This run uses the ASAP7 PDK with modified .lib files. The gates' delay, capacitance and power values were changed, so the results differ from those of the original ASAP7. The other PDK files (.lef, .gds, wire RC) are unchanged.

--- src/rtl/plic_src_filter.sv ---
`default_nettype none
// ============================================================================
// Module      : plic_src_filter
// Description : Per-source interrupt input conditioning for the PLIC.
//               Two-flop synchronizer, polarity correction, optional
//               debounce filter and a toggle-detect pulse per source.
//               Optional feature macro: PLIC_SRC_FILTER_EN
//                 defined   -> per-source debounce counters are built
//                 undefined -> filtered bit follows the sample every edge
// Revision    : 1.0 - initial release
// ============================================================================
module plic_src_filter #(
    parameter int SOURCES     = 8,
    parameter int FILTER_BITS = 4
) (
    input  logic                   clk,
    input  logic                   rst,
    input  logic [SOURCES-1:0]     src_raw,
    input  logic [SOURCES-1:0]     pol,
    input  logic [FILTER_BITS-1:0] filt_len,
    output logic [SOURCES-1:0]     src,
    output logic [SOURCES-1:0]     chg
);

    logic [SOURCES-1:0] r_s1;
    logic [SOURCES-1:0] r_s2;
    logic [1:0]         r_vld;
    logic [SOURCES-1:0] r_filt_d;
    logic [SOURCES-1:0] w_sample;
    logic [SOURCES-1:0] w_filt;

    // Polarity-corrected sample; a pol change takes effect immediately.
    assign w_sample = r_s2 ^ pol;

    // Two-flop synchronizer plus a warm-up flag: the synchronizer holds no
    // real sample until two edges after reset, so the filter waits for it.
    always_ff @(posedge clk) begin
        if (rst) begin
            r_s1  <= '0;
            r_s2  <= '0;
            r_vld <= 2'b00;
        end else begin
            r_s1  <= src_raw;
            r_s2  <= r_s1;
            r_vld <= {r_vld[0], 1'b1};
        end
    end

`ifdef PLIC_SRC_FILTER_EN
    // One debounce counter per source; filt_len is read fresh every edge so
    // lowering it below a running count releases the update at once.
    for (genvar s = 0; s < SOURCES; s++) begin : g_src
        logic                   r_bit;
        logic [FILTER_BITS-1:0] r_cnt;

        // Debounce: count consecutive differing samples, commit at filt_len.
        always_ff @(posedge clk) begin
            if (rst) begin
                r_bit <= 1'b0;
                r_cnt <= '0;
            end else if (r_vld[1]) begin
                if (w_sample[s] == r_bit) begin
                    r_cnt <= '0;
                end else if (r_cnt >= filt_len) begin
                    r_bit <= w_sample[s];
                    r_cnt <= '0;
                end else begin
                    r_cnt <= r_cnt + 1'b1;
                end
            end
        end

        assign w_filt[s] = r_bit;
    end : g_src
`else
    logic [SOURCES-1:0] r_filt;
    // Debounce length has no effect without the filter; port is kept.
    logic               w_unused_filt_len;
    assign w_unused_filt_len = ^filt_len;

    // No filter: the filtered bit tracks the synchronized sample.
    always_ff @(posedge clk) begin
        if (rst) begin
            r_filt <= '0;
        end else if (r_vld[1]) begin
            r_filt <= w_sample;
        end
    end

    assign w_filt = r_filt;
`endif

    // Previous filtered value, used to flag a toggle for one cycle.
    always_ff @(posedge clk) begin
        if (rst) begin
            r_filt_d <= '0;
        end else begin
            r_filt_d <= w_filt;
        end
    end

    assign src = w_filt;
    assign chg = w_filt ^ r_filt_d;

endmodule : plic_src_filter
`default_nettype wire

--- config.mk ---
export PLATFORM = asap7
export DESIGN_NAME = plic_src_filter
export DESIGN_NICKNAME = d
export VERILOG_FILES = /design/src/rtl/plic_src_filter.sv
export SDC_FILE = /design/constraint.sdc
export NUM_CORES = 1
export LEC_CHECK = 0
export ABC_AREA = 1
export BUFFER_PORTS_ARGS = -buffer_cell BUFx2_ASAP7_75t_R
export CORE_ASPECT_RATIO = 1.75
export CORE_MARGIN = 1
export CORE_UTILIZATION = 40
export CORNER = TC
export CTS_CLUSTER_SIZE = 28
export DETAILED_ROUTE_END_ITERATION = 8
export PLACE_DENSITY = 0.64
export SYNTH_ARGS = -nofsm -noshare
export SYNTH_HDL_FRONTEND = slang
export SYNTH_SLANG_ARGS = --single-unit
export TC_NLDM_LIB_FILES = /design/modified/asap7sc7p5t_AO_RVT_TT_nldm_211120.lib /design/modified/asap7sc7p5t_INVBUF_RVT_TT_nldm_220122.lib /design/modified/asap7sc7p5t_OA_RVT_TT_nldm_211120.lib /design/modified/asap7sc7p5t_SIMPLE_RVT_TT_nldm_211120.lib /design/modified/asap7sc7p5t_SEQ_RVT_TT_nldm_220123.lib
--- constraint.sdc ---
# times in ps, capacitances in fF
create_clock -name clk -period 221 [get_ports clk]
set_input_delay 11.05 -clock clk [delete_from_list [all_inputs] [get_ports clk]]
set_output_delay 11.05 -clock clk [all_outputs]
set_load 5 [all_outputs]
--- asap7_excerpts/config.mk ---
# From asap7/config.mk (excerpt)
# A value set with ?= is a default, which the design's own settings replace.
export DONT_USE_CELLS          = *x1p*_ASAP7* *xp*_ASAP7*
export DONT_USE_CELLS          += SDF* ICG*
export IO_PLACER_H             ?= M4
export IO_PLACER_V             ?= M5
export PLACE_DENSITY ?= 0.60
export MIN_ROUTING_LAYER       ?= M2
export MIN_CLK_ROUTING_LAYER   ?= M4
export MAX_ROUTING_LAYER       ?= M7
--- asap7_excerpts/tech.lef ---
# From asap7/lef/asap7_tech_1x_201209.lef (excerpt)
LAYER M1
  TYPE ROUTING ;
  DIRECTION VERTICAL ;
  PITCH 0.036 ;
  WIDTH 0.018 ;
END M1
LAYER M2
  TYPE ROUTING ;
  DIRECTION HORIZONTAL ;
  WIDTH 0.018 ;
  PITCH 0.045 0.036 ;
END M2
LAYER M3
  TYPE ROUTING ;
  DIRECTION VERTICAL ;
  PITCH 0.036 ;
  WIDTH 0.018 ;
END M3
LAYER M4
  TYPE ROUTING ;
  DIRECTION HORIZONTAL ;
  PITCH 0.048 ;
  WIDTH 0.024 ;
END M4
LAYER M5
  TYPE ROUTING ;
  DIRECTION VERTICAL ;
  PITCH 0.048 ;
  WIDTH 0.024 ;
END M5
LAYER M6
  TYPE ROUTING ;
  DIRECTION HORIZONTAL ;
  PITCH 0.064 ;
  WIDTH 0.032 ;
END M6
LAYER M7
  TYPE ROUTING ;
  DIRECTION VERTICAL ;
  PITCH 0.064 ;
  WIDTH 0.032 ;
  TYPE ROUTING ;
  DIRECTION VERTICAL ;
END M7
# From asap7/lef/asap7sc7p5t_28_R_1x_220121a.lef (excerpt)
SITE asap7sc7p5t
  CLASS CORE ;
  SIZE 0.054 BY 0.270 ;
END asap7sc7p5t
--- asap7_excerpts/setRC.tcl ---
# From asap7/setRC.tcl (excerpt)
# Resistance in kohm and capacitance in fF, per um of wire. Final timing uses extracted values instead.
set_layer_rc -layer M2 -resistance 4.62311E-02 -capacitance 1.84542E-01
set_layer_rc -layer M3 -resistance 3.63251E-02 -capacitance 1.53955E-01
set_layer_rc -layer M4 -resistance 2.03083E-02 -capacitance 1.89434E-01
set_layer_rc -layer M5 -resistance 1.93005E-02 -capacitance 1.71593E-01
set_layer_rc -layer M6 -resistance 1.18619E-02 -capacitance 1.76146E-01
set_layer_rc -layer M7 -resistance 1.25311E-02 -capacitance 1.47030E-01
set_wire_rc -signal -resistance 3.23151E-02 -capacitance 1.73323E-01
set_wire_rc -clock -resistance 5.13971E-02 -capacitance 1.44549E-01
--- asap7_excerpts/modified/cells.lib ---
/* modified .lib (not the original values) */
/* An excerpt, not the whole library; the values are the modified ones that the flow read. Cells:
   for some kinds of gate, the type with the most total area after synthesis of run 1. It also
   covers part of the worst setup path after layout of run 1. Delay tables are given for some arcs
   of that path, cut to the rows and columns near its slews and loads. Where several tables fit an
   arc's edges, the slowest sets its delay; tables that set no delay on this path are left out. The
   other tables are samples, cut to their first index points. Units and nominal conditions, the same
   in each file, are given once. Other cells, attributes and tables are omitted. */
/* /design/modified/asap7sc7p5t_AO_RVT_TT_nldm_211120.lib (modified) */
library (asap7sc7p5t_AO_RVT_TT_nldm_211120) {
  delay_model : table_lookup;
  capacitive_load_unit (1,ff);
  leakage_power_unit : "1pW";
  time_unit : "1ps";
  voltage_unit : "1V";
  input_threshold_pct_fall : 50;
  input_threshold_pct_rise : 50;
  nom_voltage : 0.7;
  output_threshold_pct_fall : 50;
  output_threshold_pct_rise : 50;
  slew_lower_threshold_pct_fall : 10;
  slew_lower_threshold_pct_rise : 10;
  slew_upper_threshold_pct_fall : 90;
  slew_upper_threshold_pct_rise : 90;
  lu_table_template (delay_template_7x7_x1) {
    variable_1 : input_net_transition;
    variable_2 : total_output_net_capacitance;
  }
  cell (AOI21x1_ASAP7_75t_R) {
    area : 0.11664;
    leakage_power () {
      value : 139.655;
    }
    pin (Y) {
      direction : output;
      function : "(!A1 * !B) + (!A2 * !B)";
      timing () {
        related_pin : "A1";
        timing_sense : negative_unate;
        timing_type : combinational;
        cell_rise (delay_template_7x7_x1) {
          index_1 ("5, 10");
          index_2 ("0.36, 0.72");
          values ( \
            "12.5827, 14.9358", \
            "14.5033, 16.8341" \
          );
        }
      }
    }
    pin (A1) {
      direction : input;
      capacitance : 0.823265;
      rise_capacitance : 0.813134;
      fall_capacitance : 0.823265;
    }
    pin (A2) {
      direction : input;
      capacitance : 0.712834;
      rise_capacitance : 0.712834;
      fall_capacitance : 0.712224;
    }
    pin (B) {
      direction : input;
      capacitance : 0.839434;
      rise_capacitance : 0.839434;
      fall_capacitance : 0.837976;
    }
  }
}
/* /design/modified/asap7sc7p5t_INVBUF_RVT_TT_nldm_220122.lib (modified) */
library (asap7sc7p5t_INVBUF_RVT_TT_nldm_211120) {
  lu_table_template (delay_template_7x7_x1) {
    variable_1 : input_net_transition;
    variable_2 : total_output_net_capacitance;
  }
  cell (BUFx6f_ASAP7_75t_R) {
    area : 0.1458;
    leakage_power () {
      value : 339.696;
    }
    pin (Y) {
      direction : output;
      function : "A";
      timing () {
        related_pin : "A";
        timing_sense : positive_unate;
        timing_type : combinational;
        cell_rise (delay_template_7x7_x1) {
          index_1 ("5, 10, 20");
          index_2 ("2.88, 5.76");
          values ( \
            "21.8865, 25.4945", \
            "24.4657, 28.0662", \
            "29.391, 32.977" \
          );
        }
      }
    }
    pin (A) {
      direction : input;
      capacitance : 1.05853;
      rise_capacitance : 1.05749;
      fall_capacitance : 1.05853;
    }
  }
  cell (INVx1_ASAP7_75t_R) {
    area : 0.04374;
    leakage_power () {
      value : 60.3674;
    }
    pin (Y) {
      direction : output;
      function : "!A";
      timing () {
        related_pin : "A";
        timing_sense : negative_unate;
        timing_type : combinational;
        cell_rise (delay_template_7x7_x1) {
          index_1 ("5, 10");
          index_2 ("0.72, 1.44");
          values ( \
            "8.28858, 11.8095", \
            "10.4392, 13.9391" \
          );
        }
      }
    }
    pin (A) {
      direction : input;
      capacitance : 0.409152;
      rise_capacitance : 0.409152;
      fall_capacitance : 0.408967;
    }
  }
}
/* /design/modified/asap7sc7p5t_SIMPLE_RVT_TT_nldm_211120.lib (modified) */
library (asap7sc7p5t_SIMPLE_RVT_TT_nldm_211120) {
  lu_table_template (delay_template_7x7_x1) {
    variable_1 : input_net_transition;
    variable_2 : total_output_net_capacitance;
  }
  power_lut_template (power_template_7x7_x1) {
    variable_1 : input_transition_time;
    variable_2 : total_output_net_capacitance;
  }
  cell (NAND2x1_ASAP7_75t_R) {
    area : 0.08748;
    leakage_power () {
      value : 99.4467;
    }
    pin (Y) {
      direction : output;
      function : "(!A) + (!B)";
      timing () {
        related_pin : "A";
        timing_sense : negative_unate;
        timing_type : combinational;
        cell_rise (delay_template_7x7_x1) {
          index_1 ("5, 10");
          index_2 ("0.72, 1.44");
          values ( \
            "11.2073, 14.4086", \
            "13.0599, 16.3663" \
          );
        }
      }
      internal_power () {
        related_pin : "B";
        rise_power (power_template_7x7_x1) {
          index_1 ("5, 10, 20");
          index_2 ("0.72, 1.44");
          values ( \
            "0.252064, 0.26209", \
            "0.242147, 0.250003", \
            "0.232337, 0.238315" \
          );
        }
      }
    }
    pin (A) {
      direction : input;
      capacitance : 0.742637;
      rise_capacitance : 0.742637;
      fall_capacitance : 0.715478;
    }
    pin (B) {
      direction : input;
      capacitance : 0.742748;
      rise_capacitance : 0.741632;
      fall_capacitance : 0.742748;
    }
  }
  cell (NOR2x1_ASAP7_75t_R) {
    area : 0.08748;
    leakage_power () {
      value : 61.5471;
    }
    pin (Y) {
      direction : output;
      function : "(!A * !B)";
      timing () {
        related_pin : "A";
        timing_sense : negative_unate;
        timing_type : combinational;
        cell_rise (delay_template_7x7_x1) {
          index_1 ("5, 10");
          index_2 ("0.72, 1.44, 2.88");
          values ( \
            "13.5794, 17.6844, 25.7713", \
            "15.7793, 19.9168, 28.0457" \
          );
        }
      }
    }
    pin (A) {
      direction : input;
      capacitance : 0.951292;
      rise_capacitance : 0.915556;
      fall_capacitance : 0.951292;
    }
    pin (B) {
      direction : input;
      capacitance : 0.966321;
      rise_capacitance : 0.966321;
      fall_capacitance : 0.963974;
    }
  }
  cell (XOR2x2_ASAP7_75t_R) {
    area : 0.16038;
    leakage_power () {
      value : 172.292;
    }
    pin (Y) {
      direction : output;
      function : "(A * !B) + (!A * B)";
      timing () {
        related_pin : "A";
        timing_sense : negative_unate;
        timing_type : combinational;
        when : "B";
        cell_rise (delay_template_7x7_x1) {
          index_1 ("40, 80");
          index_2 ("1.44, 2.88, 5.76");
          values ( \
            "36.7449, 40.0525, 45.7207", \
            "43.2536, 46.544, 52.2019" \
          );
        }
      }
      internal_power () {
        related_pin : "B";
        when : "!A";
        rise_power (power_template_7x7_x1) {
          index_1 ("5, 10, 20");
          index_2 ("1.44, 2.88");
          values ( \
            "0.211923, 0.218551", \
            "0.208924, 0.215917", \
            "0.205941, 0.212168" \
          );
        }
      }
    }
    pin (A) {
      direction : input;
      capacitance : 0.874795;
      rise_capacitance : 0.79719;
      fall_capacitance : 0.874795;
    }
    pin (B) {
      direction : input;
      capacitance : 0.923429;
      rise_capacitance : 0.923429;
      fall_capacitance : 0.91612;
    }
  }
}
/* /design/modified/asap7sc7p5t_SEQ_RVT_TT_nldm_220123.lib (modified) */
library (asap7sc7p5t_SEQ_RVT_TT_nldm_220123) {
  lu_table_template (delay_template_7x7) {
    variable_1 : input_net_transition;
    variable_2 : total_output_net_capacitance;
  }
  power_lut_template (passive_power_template_7x1) {
    variable_1 : input_transition_time;
  }
  cell (DFFHQNx1_ASAP7_75t_R) {
    area : 0.2916;
    leakage_power () {
      value : 179.195;
    }
    pin (QN) {
      direction : output;
      function : "IQN";
      timing () {
        related_pin : "CLK";
        timing_sense : non_unate;
        timing_type : rising_edge;
        cell_fall (delay_template_7x7) {
          index_1 ("20, 40, 80, 160");
          index_2 ("1.44, 2.88, 5.76");
          values ( \
            "92.3614, 106.164, 126.798", \
            "101.706, 115.506, 136.143", \
            "114.549, 128.357, 149.006", \
            "131.869, 145.671, 166.322" \
          );
        }
      }
    }
    pin (CLK) {
      direction : input;
      capacitance : 0.379789;
      rise_capacitance : 0.379574;
      fall_capacitance : 0.379789;
      internal_power () {
        when : "(!D * !QN)";
        fall_power (passive_power_template_7x1) {
          index_1 ("5, 10");
          values ( \
            "0.757465, 0.752935" \
          );
        }
      }
    }
    pin (D) {
      direction : input;
      capacitance : 0.447058;
      rise_capacitance : 0.447058;
      fall_capacitance : 0.444565;
    }
    ff (IQN,IQNN) {
      clocked_on : "CLK";
      next_state : "!D";
    }
  }
}
# results with the modified .lib
==> Word level (Yosys, flattened, before mapping) <==
Index checks and enable logic that the tools add are counted.
W data, S select, Z words.
{ "word_totals": {"reg_bits": 34, "elab_cells": 9, "in_bits": 22, "out_inout_bits": 16} }
{ "op_classes": {"n_mux": 1, "bitwise_logic": 2} }
{ "op_table": {"columns": ["cell", "n"], "rows": [
  ["$xor A8 B8 Y8", 2],
  ["$mux W1", 1]
]} }

==> Depth between registers and ports, before layout <==
Gate-level depths: netlist of run 1.
{ "depth": {"ltp_word": 1, "ltp_mapped": 5, "ltp_nobuf": 4} }

==> Worst setup path after synthesis of run 1 <==
No wires, ideal clock.
{ "synth_timing": {"kind": "reg-to-reg", "from": "register r_vld[1]", "to": "register r_filt[0], in the netlist src[0]", "t_arrival_ps": 186.1, "setup_ps": 25.0, "stages_incl_launch_ff": 6, "slack_ps": 9.9, "t_required_ps": 196.0, "synth_period_minus_slack_ps": 211.1, "n_path_buf": 1, "path_cell_list": "DFFHQNx1 > BUFx4f > INVx2 > NAND2x1 > NAND2x1 > INVx2"} }
{ "synth_rtl": {"columns": ["element", "line_no", "rtl"], "rows": [
  ["from (decl)", "27", "logic [1:0] r_vld;"],
  ["from (signal assigned)", "45", "r_vld <= {r_vld[0], 1'b1};"],
  ["to (signal assigned)", "86", "r_filt <= w_sample;"],
  ["to (decl)", "76", "logic [SOURCES-1:0] r_filt;"]
]} }

==> Final worst setup path of run 1 <==
{ "layout_timing": {"from": "register r_filt[7], in the netlist src[7]", "to": "output port chg[7]"} }
{ "layout_via": {"elab_chain_len": 1} }
{ "layout_rtl": {"columns": ["element", "line_no", "rtl"], "rows": [
  ["$xor A8 B8 Y8", "103", "assign chg = w_filt ^ r_filt_d;"],
  ["to (decl)", "22", "output logic [SOURCES-1:0] chg"]
]} }
Every way passes these cells.

==> Cells and area after synthesis of run 1, for the excerpt's cell types <==
{ "synth_cell_usage": {"columns": ["cell", "n", "area_um2"], "rows": [
  ["DFFHQNx1", 34, 9.914],
  ["XOR2x2", 16, 2.566],
  ["NAND2x1", 24, 2.100],
  ["NOR2x1", 17, 1.487],
  ["AOI21x1", 8, 0.933],
  ["INVx1", 16, 0.700],
  ["BUFx6f", 2, 0.292],
  ["other types (3)", 12, 0.962],
  ["total", 129, 18.954]
]} }

==> Worst setup path after layout of run 1, arc by arc <==
Extracted parasitics: loads include the wires, and delays are computed at the effective capacitance, not at the whole load.
{ "layout_path_start": {"kind": "reg-to-output", "launch_clk_at_ps": 74.6} }
{ "layout_path_arcs": {"columns": ["cell", "pins", "edges", "wire_delay_in_ps", "in_slew_ps", "fanout", "load_cap_fF", "arc_delay_ps", "t_out_ps"], "rows": [
  ["DFFHQNx1", "CLK -> QN", "rise -> fall", 0.0, 40.3, 4, 2.73, 114.1, 188.7],
  ["XOR2x2", "A -> Y", "fall -> rise", 0.2, 56.9, 1, 1.10, 38.7, 227.6],
  ["BUFx6f", "A -> Y", "rise -> rise", 0.0, 10.3, 1, 5.33, 27.3, 254.9]
]} }
{ "layout_capture": {"t_arrival_ps": 255.7, "t_required_ps": 210.0, "slack_ps": -45.8} }

# results with the modified .lib
==> out/metrics.yaml, run 1 <==
run_status:
  status: "finished with violations"
  violations: "negative setup slack"
cells_and_area:
  diodes: 0
  n_fill_cell: 254
  area_growth_pct: 52.9
  final_cells: 291
  drive_gt1_share_pct: 55.6
  nets: 246
drt:
  drc: 0
  ant_nets: 0
  drt_iter0_drc: 19
  drt-total-wl_um: 277
  route.detailed.wl_per_inst_um: 0.952
  viasPerCell: 4.13
  first_pass_iters: 2
  dr_total_vias: 1201
sta:
  tightest_slew_ps: 58.9
  finalSetupTns_ps: -596
  max_freq_mhz: 3750
  fin_crit_sh_pct: 121
  setup_viol: 17
  final-max-slew-violation-count: 0
  period_needed_ps: 267
  rsz0062_at_grt: "yes"
  setup_slack_ps: -45.8
  hold_viol_final: 0
  fin_worst_skew_ps: 5.95
  relSlewSlack_pct: 81.6
synth:
  synth_largest_area_cell: "DFFHQNx1"
  post-synth-top-count-cell: "DFFHQNx1"
  synth_area_um2: 19.0
  synthFlopType: "DFFHQNx1"
  ys_warn_count: 1
  syn_avg_cell_area_um2: 0.147
  syn_inst: 129
  yosysSeqAreaShare_pct: 52.3
  synthTopCellsByArea: "DFFHQNx1 (52%), XOR2x2 (14%), NAND2x1 (11%)"
  netlist.area_leader.share_pct: 52.3
  ys_ff_latch: 34
  synthesis.nets: 151
  async_flop_share_pct: 0
  ys_top_cells_by_count: "DFFHQNx1 (34), NAND2x1 (24), NOR2x1 (17), INVx1 (16), XOR2x2 (16)"
  synth.distinct_cells: 10
global_routing:
  overflow: 0
  grt_pass1_vias: 1350
  grt_max_degree: 12
  grt.total_usage_pct: 4.94
  grt_pass1_wl_um: 494
place:
  place_hpwl_um: 190
  gp_congestion: 0.484
  port_buffers: 33
  post-place-cells: 230
floorplan:
  rows: 33
  ios: 38
  die-area_um2: 80.0
  core-area_um2: 45.7
  fp.dieH_um: 11.1
  die_x_um: 7.20
  initial_utilization_pct: 41.5
hold_path:
  hold_path_class: "input port to flip-flop"
power:
  leakage_nw: 21.6
  peakVddDrop_mv: 7.03
  p_per_area_mw_per_mm2: 15700
setup_path:
  cp.required_ps: 210
  startpoint_type: "flip-flop"
  crit_type: "flip-flop to output port"
  cp-end-kind: "output port"
  worstPathArrival_ps: 256
  critPathMaxFanout: 4
clock_network:
  path_clk_slew_ps: 41
  cts_sinks: 34
  cts_root_buf: "BUFx2"
  htreeDepth: 2
  clock_latency_ps: 76
  cts_tree: "done"
  cts_buffers: 5
  clock_path_buffers: 2
flow_run:
  drv_cap: 0
-- metrics by stage --
stage                     utilization, %  instance area (µm²)  hold WS, ps  power (mW)  setup WS, ps
after detailed placement            51.0                 23.3         37.4       0.336          8.36
after global placement              51.0                 23.3         36.9       0.335          11.1
after floorplan                        -                 19.0         11.0       0.316          9.87
final                               63.4                 29.0         3.00       0.454         -45.8
after CTS                           62.7                 28.7         1.90       0.455         -55.8
after global routing                63.4                 29.0        0.925       0.467         -58.9
-- sequential cells by signal, indices dropped and copies added (netlist names) --
| signal | count |
|---|---|
| r_vld | 2 |
| src | 8 |
| r_s2 | 8 |
| r_filt_d | 8 |
| r_s1 | 8 |
-- worst max-delay path: stages, from the launching register on --
cell,delay (ps)
DFFHQNx1,114
XOR2x2,39
BUFx6f,27
-- final cells by class --
class | count | area, µm² | area share [%]
sequential | 34 | 9.91 | 34.2
timing repair buffer | 92 | 8.18 | 28.2
multi-input combinational | 65 | 7.09 | 24.4
tap | 66 | 1.92 | 6.64
inverter | 26 | 1.28 | 4.43
clock buffer | 5 | 0.365 | 1.26
clock inverter | 3 | 0.233 | 0.805
-- what timing repair did --
item,in CTS,in global routing
hold endpoints to repair,34,0
pin swaps,8,0
setup buffers,8,4
setup endpoints to repair,20,20
resized for setup,37,2
hold buffers,42,0
-- logic make-up after synthesis --
| logic type | share of synthesized area (%) |
|---|---|
| and+or+nand+nor | 18.9 |
| DFF | 52.3 |
| buffers and inverters | 10.3 |
| xor gates and xnor gates | 13.5 |
| AOI/OAI and AO/OA | 4.92 |
-- placed cells by master (no fill, tap or decap) --
cell type,n
BUFx2,64
DFFHQNx1,34
NAND2x1,24
INVx1,17
NOR2x1,17
BUFx6f,17
XOR2x2,16
BUFx3,16
INVx2,10
AOI21x1,8
INVx4,1
INVx5,1
-- report_power, final --
group          switching, mW  leakage (nW)  internal, mW  total (mW)
combinational         0.0379          15.1        0.0701       0.108
sequential           0.00509          5.97         0.250       0.255
clock                 0.0526         0.585        0.0388      0.0914
-- path summary, 6_finish.rpt --
kind	startpoint	end	slack (ps)	depth (start not counted)
setup reg to reg	src[4]$_SDFFE_PP0P_	src[4]$_SDFFE_PP0P_	-9	5
hold / removal	rst	r_vld[0]$_DFF_P_	3	4
hold reg to reg	r_s1[3]$_SDFF_PP0_	r_s2[3]$_SDFF_PP0_	68	1
setup / recovery	src[7]$_SDFFE_PP0P_	chg[7]	-46	2
-- layer usage --
metal	vias up	wire length, µm	GRT usage [%]
M7	-	0	0
M5	0	17	2.72
M1	554	-	-
M4	24	22	2.78
M3	47	164	11.9
M2	576	72	6.30
M6	0	0	0
Power figures use the tool's default switching activity.
==> run 2, diff against run 1 <==
GPL_TIMING_DRIVEN = 0   (was default)
SKIP_LAST_GASP = 1   (was default)
# results with the modified .lib
==> run 2 against run 1 <==
  * The flow still finishes with violations (negative setup slack)
  * Sequential share of layout area fell by 1.3 points
  * Register-to-register slack better by 11 ps
  * Wire length rose by 5.4%
  * Final cell count is 1.7% higher
  * Via count up 3.8%
  * Sequential power hardly changed
  * First-iteration DRC count is 74% lower
  * Maximum frequency up 0.63%
  * Critical path depth stayed put
  * Utilization is 2.4 points higher
  * Power is 5.4% higher
  * Combinational power rose by 6%
  * Critical path type unchanged
  * Largest power group unchanged
==> out/metrics.yaml, run 2 (synthesized netlist as in run 1, its figures left out) <==
run_status:
  status: "finished with violations"
  violations: "negative setup slack"
sta:
  fin_worst_skew_ps: 5.51
  setup_viol: 16
  final-max-slew-violation-count: 0
  tightest_slew_ps: 61.0
  hold_viol_final: 0
  fin_crit_sh_pct: 120
  period_needed_ps: 265
  whs_ps: 14.1
  setup_slack_ps: -44.1
  relSlewSlack_pct: 80.9
  max_freq_mhz: 3770
  rsz0062_at_grt: "yes"
setup_path:
  crit_type: "flip-flop to output port"
  worstPathArrival_ps: 254
  crit_chain: "XOR2x2 > BUFx6f"
  max_stage_delay_ps: 113
  cp.required_ps: 210
  cp-end-kind: "output port"
  worst_path_max_delay_cell: "DFFHQNx1"
  startpoint_type: "flip-flop"
  critPathMaxFanout: 4
floorplan:
  initial_utilization_pct: 41.5
  fp.dieH_um: 11.1
  ios: 38
  rows: 33
  core-area_um2: 45.7
  die-area_um2: 80.0
  die_x_um: 7.20
cells_and_area:
  area_growth_pct: 58.8
  layout_common_cells: "BUFx2 (72), DFFHQNx1 (34), NOR2x1 (17)"
  diodes: 0
  final_cells: 296
  nets: 251
  drive_gt1_share_pct: 60.4
  final_common_cell: "BUFx2"
clock_network:
  cts_buffers: 5
  clock_path_buffers: 2
  cts_sinks: 34
  cts_root_buf: "BUFx2"
  htreeDepth: 2
  clock_latency_ps: 75
  path_clk_slew_ps: 42
  cts_tree: "done"
place:
  post-place-cells: 227
  port_buffers: 32
  gp_congestion: 0.484
  place_hpwl_um: 190
drt:
  ant_nets: 0
  drt-total-wl_um: 292
  routed-wl-m4_um: 20
  dr_total_vias: 1247
  drc: 0
  drt_iter0_drc: 5
  wl_m2_um: 84
  dr_wl_m3_um: 169
  viasPerCell: 4.21
  first_pass_iters: 3
  route.detailed.wl_per_inst_um: 0.986
global_routing:
  grt.total_usage_pct: 5.08
  grt_pass1_wl_um: 521
  grt_max_degree: 12
  overflow: 0
  grt_pass1_vias: 1434
hold_path:
  hold_path_class: "input port to flip-flop"
power:
  power_uw: 479
  leakage_nw: 23.0
  p_per_area_mw_per_mm2: 15900
  peakVddDrop_mv: 7.93
flow_run:
  drv_cap: 0
-- run 2: cell types whose count changed in the layout (fill, tap and decap cells not counted), moves of 3 or more --
cell     change
BUFx3        -3
BUFx2        +8
NAND2x2      +8
NAND2x1      -8
-- run 2: final cells by class --
cell class                      instances  area (µm²)
Multi-Input combinational cell         65        7.55
Fill cell                             248        15.6
Buffer                                  4       0.700
Sequential cell                        34        9.91
Tap cell                               66        1.92
Clock buffer                            6       0.539
Clock inverter                          2       0.175
Inverter                               26        1.37
Timing Repair Buffer                   93        7.92
-- run 2: routing by layer --
metal / global-route usage [%] / vias to the layer above / part of all wire (%)
M1: - / 564 / -
M2: 7.12 / 616 / 29
M3: 11.8 / 42 / 58
M4: 2.72 / 25 / 6.8
M5: 2.87 / 0 / 5.8
M6: 0 / 0 / 0
M7: 0 / - / 0
-- run 2: worst max-delay path, delay by kind of cell (launching register included) --
family	cells	cell delay, ps
flip-flops	1	113
buffers and inverters	1	27
XOR/XNOR	1	38
-- run 2: per-stage QoR --
step / area [µm²] / utilization, % / setup slack [ps] / TNS, ps
2_1_floorplan: 19.0 / - / 9.87 / 0
3_3_place_gp: 23.2 / 50.8 / -4.09 / -20.9
3_5_place_dp: 23.2 / 50.8 / -7.16 / -44.0
4_1_cts: 29.4 / 64.4 / -47.2 / -613
5_1_grt: 30.1 / 65.8 / -57.0 / -783
6_report: 30.1 / 65.8 / -44.1 / -561
-- run 2: worst paths after layout --
kind         cells past startpoint  slack, ps                start                  end
max reg2reg                      5          1  r_vld[1]$_SDFF_PP0_  src[0]$_SDFFE_PP0P_
max                              2        -44  src[6]$_SDFFE_PP0P_               chg[6]
min reg2reg                      1         72   r_s1[3]$_SDFF_PP0_   r_s2[3]$_SDFF_PP0_
min                              7         14               pol[4]  src[4]$_SDFFE_PP0P_
-- run 2: power breakdown --
part	internal, mW	total (mW)	switching, mW
clock	0.0583	0.110	0.0521
combinational	0.0728	0.114	0.0407
sequential	0.250	0.255	0.00502
-- run 2: what timing repair did --
action	4_1_cts	5_1_grt
setup buffers	9	1
cloned	1	0
hold buffers	51	0
resized for setup	39	13
hold endpoints to repair	34	0
pin swaps	7	9
setup endpoints to repair	24	24
==> run 3, diff against run 2 <==
CELL_PAD_IN_SITES_DETAIL_PLACEMENT = 1   (was default)
CELL_PAD_IN_SITES_GLOBAL_PLACEMENT = 1   (was default)
CORE_ASPECT_RATIO = 1.25   (was 1.75)
PLACE_DENSITY = 0.77   (was 0.64)
# results with the modified .lib
==> run 3 against run 2 <==
  * The flow still finishes with violations (negative setup slack)
  * Clock-buffer cell count stayed put
  * Via count rose by 3.8%
  * Highest routed layer unchanged
  * Combinational power about the same
  * Wire length rose by 23%
  * Register-to-register slack barely moved
==> out/metrics.yaml, run 3 (synthesized netlist as in run 1, its figures left out) <==
sta:
  setup_slack_ps: -40.5
  fin_worst_skew_ps: 4.00
  max_freq_mhz: 3820
  hold_viol_final: 0
  relSlewSlack_pct: 81.7
  period_needed_ps: 261
  final-max-slew-violation-count: 0
  tightest_slew_ps: 58.6
  rsz0062_at_grt: "yes"
  setup_viol: 16
  finalSetupTns_ps: -537
  fin_crit_sh_pct: 118
clock_network:
  cts_sinks: 34
  clock_latency_ps: 72
  cts_buffers: 5
  path_clk_slew_ps: 39
  cts_root_buf: "BUFx2"
  cts_tree: "done"
  htreeDepth: 2
  clock_path_buffers: 2
place:
  port_buffers: 32
  post-place-cells: 217
  place_hpwl_um: 209
  gp_congestion: 0.475
  pre_cts_ws_ps: -12.3
cells_and_area:
  regArea_um2: 9.91
  n_fill_cell: 355
  diodes: 0
  layout_common_cells: "BUFx2 (72), DFFHQNx1 (34), BUFx6f (17), NOR2x1 (17)"
  multi_input_area_um2: 7.55
  drive_gt1_share_pct: 60.4
  area_growth_pct: 56.2
  final_common_cell: "BUFx2"
  final_cells: 283
  nets: 250
  fin_util_pct: 64.2
setup_path:
  path_buf_inv: 1
  cp.depth: 2
  crit_chain: "XOR2x2 > BUFx6f"
  r2r-end: "src[7]$_SDFFE_PP0P_"
  startpoint_type: "flip-flop"
  worst_path_max_delay_cell: "DFFHQNx1"
  r2r_cells: 5
  cp-end-kind: "output port"
  crit_family: "flip-flops"
  crit_type: "flip-flop to output port"
  critPathMaxFanout: 3
  worstPathArrival_ps: 250
  rr_startpoint: "r_vld[1]$_SDFF_PP0_"
  cp.required_ps: 210
  reg2reg_slack_ps: 0.8
  max_stage_delay_ps: 111
hold_path:
  worstHoldEndpoint: "src[6]$_SDFFE_PP0P_"
  hold_path_class: "input port to flip-flop"
  holdCritStartpoint: "pol[6]"
  holdPathStages: 7
drt:
  drt_iter0_drc: 6
  ant_nets: 0
  drt-total-wl_um: 358
  highest_layer: "M5"
  first_pass_iters: 2
  dr_wl_m3_um: 207
  drc: 0
  route.detailed.wl_per_inst_um: 1.27
  wl_m2_um: 112
  viasPerCell: 4.58
  dr_total_vias: 1295
  routed-wl-m4_um: 23
power:
  p_per_area_mw_per_mm2: 15800
  leakage_nw: 22.8
  peakVddDrop_mv: 3.30
  power_uw: 469
global_routing:
  grt_pass1_vias: 1489
  overflow: 0
  grt_pass1_wl_um: 624
  grt_max_degree: 11
  grt.total_usage_pct: 6.31
floorplan:
  die-area_um2: 79.1
  initial_utilization_pct: 41.1
  core-area_um2: 46.1
  die_x_um: 8.16
  rows: 28
  ios: 38
  fp.dieH_um: 9.70
run_status:
  status: "finished with violations"
  violations: "negative setup slack"
flow_run:
  drv_cap: 0
-- run 3: power breakdown --
group          switching [mW]  internal (mW)  total (mW)
sequential            0.00516          0.250       0.255
clock                  0.0461         0.0526      0.0988
combinational          0.0418         0.0727       0.114
-- run 3: layout make-up --
type	count	area share, %
flip-flops and latches	34	33.5
repair buffers	92	26.6
multi-input cells	65	25.5
well taps	56	5.51
inverters	26	4.68
plain buffers	4	2.36
clock buffers	6	1.82
-- run 3: tightest hold or removal path: stages --
cell and delay, ps:
BUFx2 19, BUFx2 25, BUFx2 26, XOR2x2 21, NAND2x2 8, NAND2x1 9, INVx2 7
-- run 3: worst max-delay path by stage --
stage | endpoint | slack (ps) | start
floorplan | src[0]$_SDFFE_PP0P_ | 10 | r_vld[1]$_SDFF_PP0_
global placement | src[7]$_SDFFE_PP0P_ | -4 | r_vld[1]$_SDFF_PP0_
detailed placement | src[6]$_SDFFE_PP0P_ | -12 | r_vld[1]$_SDFF_PP0_
CTS | chg[2] | -39 | src[2]$_SDFFE_PP0P_
global route | chg[6] | -52 | src[6]$_SDFFE_PP0P_
finish | chg[6] | -40 | src[6]$_SDFFE_PP0P_
-- run 3: what timing repair did --
action,4_1_cts,5_1_grt
hold buffers,51,0
endpoints found under the setup margin,24,24
hold endpoints to repair,34,0
pin swaps,8,9
gates resized for setup,39,15
setup buffers,8,1
cloned,1,0
-- run 3: metal layers --
layer,GRT usage [%],vias up
M5,2.28,0
M2,9.65,666
M3,15.0,47
M4,3.44,22
M1,-,560
M7,0,-
M6,0,0
-- run 3: stage by stage --
step | instance area, µm² | hold WS [ps]
final | 29.6 | 17.4
after global routing | 29.6 | 14.1
after CTS | 28.9 | 15.7
after detailed placement | 22.9 | 38.7
after global placement | 22.9 | 37.5
after floorplan | 19.0 | 11.0
